**config.mk**
```make
export PLATFORM = asap7
export DESIGN_NAME = writeback_regfile_flat
export DESIGN_NICKNAME = d
export VERILOG_FILES = /design/src/rtl/writeback_regfile_if.sv /design/src/rtl/writeback_regfile.sv /design/src/flat_wrapper.sv
export SDC_FILE = /design/constraint.sdc
export NUM_CORES = 2
export LEC_CHECK = 0
export BUFFER_PORTS_ARGS = -buffer_cell BUFx2_ASAP7_75t_R
export CORE_MARGIN = 2
export CORE_UTILIZATION = 26
export CORNER = TC
export CTS_BUF_LIST = BUFx8_ASAP7_75t_R BUFx16f_ASAP7_75t_R
export DETAILED_ROUTE_END_ITERATION = 10
export PLACE_DENSITY_LB_ADDON = 0.1
export SLEW_MARGIN = 0
export SYNTH_ARGS = -nofsm -noshare
export SYNTH_HDL_FRONTEND = slang
export SYNTH_SLANG_ARGS = --single-unit
```
**constraint.sdc**
```tcl
# times in ps, capacitances in fF
create_clock -name clk -period 1045 [get_ports clk]
set_input_delay 104.5 -clock clk [delete_from_list [all_inputs] [get_ports clk]]
set_output_delay 104.5 -clock clk [all_outputs]
set_load 3 [all_outputs]
```
**src/rtl/writeback_regfile_if.sv**
```systemverilog
// Writeback / register-read bus of the Y86-64 writeback_regfile.
// The master side (execute/memory + decode) drives the retiring instruction
// and read addresses; the slave side (register file) returns read data and status.
interface writeback_regfile_if #(
    parameter int WIDTH = 64,
    parameter int CNT_W = 32
);
    logic              wb_valid;
    logic [3:0]        icode;
    logic              cnd;
    logic [3:0]        rA;
    logic [3:0]        rB;
    logic [WIDTH-1:0]  valE;
    logic [WIDTH-1:0]  valM;
    logic [3:0]        srcA;
    logic [3:0]        srcB;
    logic [WIDTH-1:0]  valA;
    logic [WIDTH-1:0]  valB;
    logic              halted;
    logic [CNT_W-1:0]  retired;

    modport master (
        output wb_valid, icode, cnd, rA, rB, valE, valM, srcA, srcB,
        input  valA, valB, halted, retired
    );

    modport slave (
        input  wb_valid, icode, cnd, rA, rB, valE, valM, srcA, srcB,
        output valA, valB, halted, retired
    );
endinterface

```
**src/rtl/writeback_regfile.sv**
```systemverilog
// Y86-64 architectural register file with writeback stage.
// Decodes dstE/dstM from the retiring instruction, commits valE/valM on the
// rising edge (valM wins on a collision), serves two combinational read ports
// with same-cycle bypass, and tracks halt status plus a retired counter.
module writeback_regfile #(
    parameter int WIDTH = 64,
    parameter int NREGS = 15,
    parameter int CNT_W = 32
) (
    input  logic               clk,
    input  logic               rst_n,
    writeback_regfile_if.slave wb
);

    localparam logic [3:0] NO_REG  = 4'hF;
    localparam logic [3:0] RSP     = 4'h4;
    localparam logic [4:0] NREGS_L = 5'(NREGS);

    localparam logic [3:0] I_HALT  = 4'h0;
    localparam logic [3:0] I_CMOV  = 4'h2;
    localparam logic [3:0] I_IRMOV = 4'h3;
    localparam logic [3:0] I_MRMOV = 4'h5;
    localparam logic [3:0] I_OP    = 4'h6;
    localparam logic [3:0] I_CALL  = 4'h8;
    localparam logic [3:0] I_RET   = 4'h9;
    localparam logic [3:0] I_PUSH  = 4'hA;
    localparam logic [3:0] I_POP   = 4'hB;

    localparam logic [0:0] ST_RUN  = 1'b0;
    localparam logic [0:0] ST_HALT = 1'b1;

    logic [0:0]        state_r;
    logic [0:0]        state_nxt_s;
    logic [WIDTH-1:0]  regs_r [NREGS];
    logic [CNT_W-1:0]  retired_r;
    logic [3:0]        dst_e_s;
    logic [3:0]        dst_m_s;
    logic              commit_s;
    logic [WIDTH-1:0]  stored_a_s;
    logic [WIDTH-1:0]  stored_b_s;

    // Read-port value: index F reads zero; otherwise the in-flight M result
    // beats the in-flight E result, which beats the stored register.
    function automatic logic [WIDTH-1:0] read_port(
        input logic [3:0]       src,
        input logic [WIDTH-1:0] stored,
        input logic             en,
        input logic [3:0]       dm,
        input logic [3:0]       de,
        input logic [WIDTH-1:0] vm,
        input logic [WIDTH-1:0] ve
    );
        logic [WIDTH-1:0] res;
        if (src == NO_REG) begin
            res = '0;
        end else if (en && (src == dm)) begin
            res = vm;
        end else if (en && (src == de)) begin
            res = ve;
        end else begin
            res = stored;
        end
        return res;
    endfunction

    // Only a valid instruction retiring in RUN may write, count or bypass.
    assign commit_s = wb.wb_valid && (state_r == ST_RUN);

    // Destination decode from icode/cnd/rA/rB of the retiring instruction.
    always_comb begin
        dst_e_s = NO_REG;
        dst_m_s = NO_REG;
        if (wb.wb_valid) begin
            case (wb.icode)
                I_CMOV:          dst_e_s = wb.cnd ? wb.rB : NO_REG;
                I_IRMOV, I_OP:   dst_e_s = wb.rB;
                I_CALL, I_RET,
                I_PUSH:          dst_e_s = RSP;
                I_POP: begin
                    dst_e_s = RSP;
                    dst_m_s = wb.rA;
                end
                I_MRMOV:         dst_m_s = wb.rA;
                default: begin
                    dst_e_s = NO_REG;
                    dst_m_s = NO_REG;
                end
            endcase
        end else begin
            dst_e_s = NO_REG;
            dst_m_s = NO_REG;
        end
    end

    // Stored-value lookup for read port A; indices past the file read zero.
    always_comb begin
        stored_a_s = '0;
        if ({1'b0, wb.srcA} < NREGS_L) begin
            stored_a_s = regs_r[wb.srcA];
        end else begin
            stored_a_s = '0;
        end
    end

    // Stored-value lookup for read port B; indices past the file read zero.
    always_comb begin
        stored_b_s = '0;
        if ({1'b0, wb.srcB} < NREGS_L) begin
            stored_b_s = regs_r[wb.srcB];
        end else begin
            stored_b_s = '0;
        end
    end

    assign wb.valA = read_port(wb.srcA, stored_a_s, commit_s, dst_m_s, dst_e_s, wb.valM, wb.valE);
    assign wb.valB = read_port(wb.srcB, stored_b_s, commit_s, dst_m_s, dst_e_s, wb.valM, wb.valE);

    // Register commit: reset loads each register with its own index;
    // a dstE/dstM collision keeps valM.
    always_ff @(posedge clk or negedge rst_n) begin
        if (!rst_n) begin
            for (int i = 0; i < NREGS; i++) begin
                regs_r[i] <= WIDTH'(i);
            end
        end else if (commit_s) begin
            for (int i = 0; i < NREGS; i++) begin
                if (dst_m_s == 4'(i)) begin
                    regs_r[i] <= wb.valM;
                end else if (dst_e_s == 4'(i)) begin
                    regs_r[i] <= wb.valE;
                end else begin
                    regs_r[i] <= regs_r[i];
                end
            end
        end
    end

    // RUN/HALT next-state: a retired halt parks the core until reset.
    always_comb begin
        state_nxt_s = state_r;
        case (state_r)
            ST_RUN: begin
                if (commit_s && (wb.icode == I_HALT)) begin
                    state_nxt_s = ST_HALT;
                end else begin
                    state_nxt_s = ST_RUN;
                end
            end
            ST_HALT: state_nxt_s = ST_HALT;
            default: state_nxt_s = ST_HALT;
        endcase
    end

    // State register.
    always_ff @(posedge clk or negedge rst_n) begin
        if (!rst_n) begin
            state_r <= ST_RUN;
        end else begin
            state_r <= state_nxt_s;
        end
    end

    // Retired-instruction counter, free-running wrap, frozen in HALT.
    always_ff @(posedge clk or negedge rst_n) begin
        if (!rst_n) begin
            retired_r <= '0;
        end else if (commit_s) begin
            retired_r <= retired_r + CNT_W'(1);
        end
    end

    assign wb.halted  = (state_r == ST_HALT);
    assign wb.retired = retired_r;

endmodule

```
**src/flat_wrapper.sv**
```systemverilog
// flat-port wrapper written by rule: the top's interface ports become plain ports
module writeback_regfile_flat 
#(
    parameter int WIDTH = 64,
    parameter int NREGS = 15,
    parameter int CNT_W = 32
)
  (clk, rst_n, wb_wb_valid, wb_icode, wb_cnd, wb_rA, wb_rB, wb_valE, wb_valM, wb_srcA, wb_srcB, wb_valA, wb_valB, wb_halted, wb_retired);
  writeback_regfile_if #(.WIDTH(WIDTH), .CNT_W(CNT_W)) wb_i ();
  input  logic clk;
  input  logic rst_n;
  input wire logic [$bits(wb_i.wb_valid)-1:0] wb_wb_valid;
  input wire logic [$bits(wb_i.icode)-1:0] wb_icode;
  input wire logic [$bits(wb_i.cnd)-1:0] wb_cnd;
  input wire logic [$bits(wb_i.rA)-1:0] wb_rA;
  input wire logic [$bits(wb_i.rB)-1:0] wb_rB;
  input wire logic [$bits(wb_i.valE)-1:0] wb_valE;
  input wire logic [$bits(wb_i.valM)-1:0] wb_valM;
  input wire logic [$bits(wb_i.srcA)-1:0] wb_srcA;
  input wire logic [$bits(wb_i.srcB)-1:0] wb_srcB;
  output wire logic [$bits(wb_i.valA)-1:0] wb_valA;
  output wire logic [$bits(wb_i.valB)-1:0] wb_valB;
  output wire logic [$bits(wb_i.halted)-1:0] wb_halted;
  output wire logic [$bits(wb_i.retired)-1:0] wb_retired;
  assign wb_i.wb_valid = wb_wb_valid;
  assign wb_i.icode = wb_icode;
  assign wb_i.cnd = wb_cnd;
  assign wb_i.rA = wb_rA;
  assign wb_i.rB = wb_rB;
  assign wb_i.valE = wb_valE;
  assign wb_i.valM = wb_valM;
  assign wb_i.srcA = wb_srcA;
  assign wb_i.srcB = wb_srcB;
  assign wb_valA = wb_i.valA;
  assign wb_valB = wb_i.valB;
  assign wb_halted = wb_i.halted;
  assign wb_retired = wb_i.retired;
  writeback_regfile #(.WIDTH(WIDTH), .NREGS(NREGS), .CNT_W(CNT_W)) u_core (.clk(clk), .rst_n(rst_n), .wb(wb_i));
endmodule
```
======== Word-level counts from Yosys, hierarchy flattened ========
Cells that the tools add are included.
storage, ports and cells
  bits in registers ....................... 993
  logic and storage cells ................. 160
  bits of input ports ..................... 152
operators by class
  order comparisons ....................... 4
  reduce and logical (&&, ||, !) cells .... 42
  multiplexer cells ....................... 51
  bitwise gates (word level) .............. 3
  $add $sub $neg .......................... 1
  eq/ne operators ......................... 42
operators with widths
  kind                                                      number
  two-way mux 64 bit                                        42
  binary-select mux 64 bit (select 4 bit)                   2
  == test 4 bit, second input constant                      20
  == test 4 x 3 -> 1 bit, second input constant             10
  adder 32 x 1 -> 32 bit, second input constant             1
  AND reduction 2 bit                                       15
  nonzero test 2 bit                                        15
  == test 4 x 2 -> 1 bit, second input constant             6
  == test 4 bit                                             4
  two-way mux 4 bit                                         4
  zero test 4 bit                                           3
  one-hot mux 4 bit (3 select lines)                        1
  greater-or-equal comparator 5 bit, second input constant  2
  NOT 4 -> 5 bit                                            2
  == test 4 x 1 -> 1 bit, second input constant             2
  < comparator 4 bit, second input constant                 2
  logical AND 1 bit                                         6
  OR reduction 2 bit                                        2
  OR reduction 4 bit                                        1
  one-hot mux 1 bit (2 select lines)                        1
  two-way mux 1 bit                                         1
  NOT 1 bit                                                 1

======== Longest topological paths before layout ========
  word-level depth ........................ 9
  gate-level depth with buffers ........... 12
  gate-level depth less buffers ........... 8

======== Worst setup path before layout ========
OpenSTA, ideal clock, no wires.
  path kind ............................... input to output
  from .................................... in wb_icode[1]
  to ...................................... out wb_valA[51]
  arrival ................................. 402.6 ps
  slack ................................... 537.9 ps
  stages on the path ...................... 11
  path through ............................ BUFx6f NOR2x2 AND2x4 OA211x2 BUFx4f XNOR2x1 OR4x1 OA21x2 BUFx6f OA211x2 AO21x1
on the way
  word-level cells in the longest chain between the ends .. 9
RTL lines
  item                                                                       line                     text
  start, declared                                                            flat_wrapper.sv:13       input wire logic [$bits(wb_i.icode)-1:0] wb_icode;
  == test 4 bit, or another cell as far along                                writeback_regfile.sv:74  case (wb.icode)
  OR reduction 4 bit (no line) / OR reduction 2 bit (equally long branches)  -
  one-hot mux 4 bit (3 select lines)                                         writeback_regfile.sv:74
  two-way mux 4 bit                                                          writeback_regfile.sv:73  if (wb.wb_valid) begin
  == test 4 bit                                                              writeback_regfile.sv:58  end else if (en && (src == de)) begin
  logical AND 1 bit                                                          writeback_regfile.sv:58
  two-way mux 64 bit                                                         writeback_regfile.sv:58
  two-way mux 64 bit (*)                                                     writeback_regfile.sv:56  end else if (en && (src == dm)) begin
  two-way mux 64 bit (*)                                                     writeback_regfile.sv:54  if (src == NO_REG) begin
  end, declared                                                              flat_wrapper.sv:21       output wire logic [$bits(wb_i.valA)-1:0] wb_valA;
Every way passes the cells marked *; elsewhere a longest branch is shown, timed or not.

======== Final worst setup path ========
  from .................................... in wb_srcA[1]
  to ...................................... out wb_valA[35]
on the way
  word-level cells in the longest chain between the ends .. 8
RTL lines
  item                                                    line                     text
  start, declared                                         flat_wrapper.sv:19       input wire logic [$bits(wb_i.srcA)-1:0] wb_srcA;
  NOT 4 -> 5 bit (not written as such)                    writeback_regfile.sv:99  stored_a_s = regs_r[wb.srcA];
  binary-select mux 64 bit (select 4 bit)                 writeback_regfile.sv:99
  two-way mux 64 bit (not written as such) (2 in series)  writeback_regfile.sv:99
  two-way mux 64 bit                                      writeback_regfile.sv:98  if ({1'b0, wb.srcA} < NREGS_L) begin
  two-way mux 64 bit                                      writeback_regfile.sv:58
  two-way mux 64 bit                                      writeback_regfile.sv:56
  two-way mux 64 bit (*)                                  writeback_regfile.sv:54
Every way passes the cells marked *; elsewhere a longest branch is shown, timed or not. The select of a mux whose other input is x is not followed.

==> flow_metrics.py <==
metrics = {
    "die": {
        "num_io_pins": 313,
        "die-area_um2": 4950,
        "core_um2": 4383,
        "die_w_um": 70.36,
        "die_height_um": 70.36,
        "start_util_pct": 26.12,
        "fp-row-count": 245,
    },
    "worst_hold_path": {
        "min-delay-start": "wb_icode[2]",
        "min_path_cells": 3,
        "min_to": "u_core.wb.halted$_DFF_PN0_",
        "hold_class": "input pin to flop",
    },
    "worst_setup_path": {
        "cp_slowest_cell": "NAND2x2",
        "worstSetupEndpointType": "output pin",
        "reg2reg_slack_ps": 555,
        "arrival_ps": 821,
        "worst-setup-path-type": "input pin to output pin",
        "rr_startpoint": "u_core.wb.halted$_DFF_PN0_",
        "reg2regPathDepth": 8,
        "cp_cell_sequence": "BUFx8 -> INVx4 -> AO21x1 -> AOI211x1 -> BUFx6f -> NAND2x2 -> BUFx6f -> OR2x2 -> AO32x1 -> BUFx2",
        "required_ps": 941,
        "r2r_end": "u_core.wb.retired[31]$_DFFE_PN0P_",
        "crit_path_frequent_cell": "BUFx6f",
        "crit_fanout": 61,
        "max_stage_delay_ps": 127,
        "start_kind": "input pin",
    },
    "timing": {
        "hold-worst-slack_ps": 31.32,
        "fin_crit_ps": 926.0,
        "finalClockSkew_ps": 10.48,
        "setup_tns_ps": 0,
        "rsz0062_at_grt": "no",
        "setup_violations": 0,
        "slew_headroom_pct": -24.80,
        "finalHoldViolations": 0,
        "slew_violations": 40,
        "finalCritPeriodShare_pct": 88.61,
        "worst_pin_slew_ps": 399.4,
        "fmax_mhz": 1080,
    },
    "clock_tree": {
        "ctsRootBufferMaster": "BUFx16f",
        "cts.path.max_buffers": 4,
        "cts_resized": 0,
        "cts_tree": "done",
        "insertion_delay_ps": 113,
        "clk_pin_slew_ps": 15,
        "htreeDepth": 3,
        "numCtsBuffers": 75,
        "clock_sinks": 993,
    },
    "final_layout": {
        "fin_area_um2": 1214,
        "syn_to_final_growth_pct": 6.070,
        "fillers": 20440,
        "multi_input_area_um2": 671.7,
        "nets": 10216,
        "seq_area_um2": 376.4,
        "layout-drive-gt1-share_pct": 37.17,
        "n_antenna_cell": 0,
    },
    "yosys": {
        "synth_comb_area_leader": "compound AO/OA/AOI/OAI gates",
        "synthAdderAreaFrac_pct": 0,
        "synth_common_cells": "NAND2x1 (1743), AO21x1 (1194), OA21x2 (1010)",
        "synthCells": 9484,
        "synth.ff_latch_count": 993,
        "yosysMostFrequentCell": "NAND2x1",
        "seq_area_frac_synth_pct": 32.88,
        "ys_types": 41,
        "synth_area_um2": 1145,
        "synth.area.top_cells": "DFFASRHQNx1 (33%), NAND2x1 (13%), OA211x2 (9.3%), AO21x1 (9.1%), OA21x2 (9.0%)",
        "async_reset_ff_share_pct": 100.0,
        "synth_compound_area_share_pct": 31.76,
        "yosys.area_share.simple_pct": 26.46,
        "synth_top_flop_cell": "DFFASRHQNx1",
        "synth_top_area_share_pct": 32.88,
        "yosys.area.top_type": "DFFASRHQNx1",
        "yosys_warnings": 1,
        "synthXorXnorAreaFrac_pct": 0.4241,
        "syn_area_per_cell_um2": 0.1207,
    },
    "route": {
        "num_vias": 102856,
        "antenna_left": 0,
        "drc": 0,
        "avgRoutedWirePerCell_um": 4.826,
        "m4WireLength_um": 4925,
        "wl_m2_um": 21190,
        "vias_per_cell": 9.475,
        "top_layer": "M6",
        "route.m3.wl_um": 25180,
        "dr.pass1.iters": 7,
        "drt-total-wl_um": 52390,
        "drt_iter0_markers": 2503,
    },
    "pwr": {
        "switching_power_mw": 0.8083,
        "ir_drop_mv": 1.499,
        "pwr-share-seq_pct": 37.8,
        "p_leak_nw": 1099,
        "combinationalPowerShare_pct": 19.8,
        "p_int_mw": 1.720,
        "power_density_nw_per_um2": 2083,
        "clkPwrFrac_pct": 42.4,
        "swShare_pct": 31.95,
    },
    "flow_run": {
        "drv_cap": 0,
    },
    "grt": {
        "grt.overflow.total": 0,
        "grt_max_degree": 108,
        "grt_pass1_vias": 83670,
        "grt_pass1_wl_um": 68490,
        "grt.total_usage_pct": 12.08,
    },
    "outcome": {
        "outcome": "finished with violations",
        "violations": "max-slew violations",
    },
    "placed_design": {
        "hpwl_um": 29090,
        "gp_congestion": 0.5663,
        "port_buffers": 312,
        "place_area_um2": 1183,
    },
}
power groups by stage:
stage	logic, mW	clock network, mW	registers [mW]
2_1_floorplan	0.351	0	0.980
3_3_place_gp	0.495	0	0.980
3_5_place_dp	0.495	0	0.980
4_1_cts	0.496	1.08	0.957
5_1_grt	0.521	1.12	0.955
6_report	0.501	1.07	0.956
placed cells by master (no fill, tap or decap), types with 10 or more instances in the layout:
| cell | instances |
|---|---|
| AO221x1 | 27 |
| OAI21x1 | 60 |
| BUFx3 | 117 |
| AOI21x1 | 70 |
| AND2x2 | 1002 |
| OR4x1 | 40 |
| BUFx6f | 73 |
| NAND2x1 | 1743 |
| AND4x1 | 23 |
| AO22x2 | 19 |
| AO32x1 | 106 |
| INVx1 | 498 |
| BUFx16f | 77 |
| INVx4 | 10 |
| BUFx2 | 307 |
| TIEHIx1 | 993 |
| AND3x1 | 123 |
| OAI22x1 | 80 |
| OA211x2 | 912 |
| XNOR2x2 | 27 |
| OR3x1 | 375 |
| INVx2 | 12 |
| DFFASRHQNx1 | 993 |
| AO21x2 | 30 |
| BUFx10 | 17 |
| BUFx8 | 23 |
| OA21x2 | 1010 |
| NOR2x1 | 27 |
| OR2x2 | 96 |
| AO21x1 | 1179 |
layer usage:
layer	track usage (%)	vias up
M2	29.20	61903
M4	3.012	623
M3	24.72	7724
M7	0	-
M1	-	32602
M6	0	0
M5	1.590	4
state kept, by name, summed over array words and instances, names as in the netlist:
| register | flops |
|---|---|
| u_core.wb.retired | 32 |
| u_core.regs_r | 960 |
| u_core.wb.halted | 1 |
worst max-delay path by stage:
| stage | cells after the start | startpoint | to |
|---|---|---|---|
| global route | 10 | wb_srcA[1] | wb_valA[41] |
| global placement | 10 | wb_srcA[1] | wb_valA[41] |
| CTS | 13 | wb_icode[0] | wb_valA[41] |
| finish | 10 | wb_srcA[1] | wb_valA[35] |
| floorplan | 11 | wb_icode[1] | wb_valA[51] |
| detailed placement | 10 | wb_srcA[1] | wb_valA[41] |
per-stage QoR:
stage | setup WS [ps] | total power, mW | std cells | utilization [%]
after floorplan | 537.9 | 1.331 | 10476 | -
after global placement | 223.8 | 1.475 | 10717 | 26.98
after detailed placement | 233.8 | 1.475 | 10718 | 26.98
after CTS | 231.5 | 2.534 | 10853 | 27.68
after global routing | 128.5 | 2.594 | 10855 | 27.70
final | 119.0 | 2.530 | 10855 | 27.70
cells by family after synthesis:
logic type,after synthesis
DFF,993
buffers and inverters,1508
xor gates and xnor gates,30
and+or+nand+nor,3444
other,1
AOI/OAI and AO/OA,3508
critical path, delay by kind of cell:
family,cells,cell delay [ps]
AO/OA/AOI/OAI,3,83
buffers and inverters,5,266
AND/OR/NAND/NOR,2,176
timing repair:
action,in CTS,in global routing
hold buffers,4,0
setup buffers,0,0
endpoints found under the hold margin,48,0
layout make-up:
type                       count  share of cell area, %
sequential                   993                  31.00
inverter                     495                  1.819
tie                          993                  3.577
clock inverter                36                 0.2101
multi-input combinational   6982                  55.31
tap                          737                  1.770
timing repair buffer         524                  4.019
clock buffer                  95                  2.293
(Power assumes the default switching activity.)
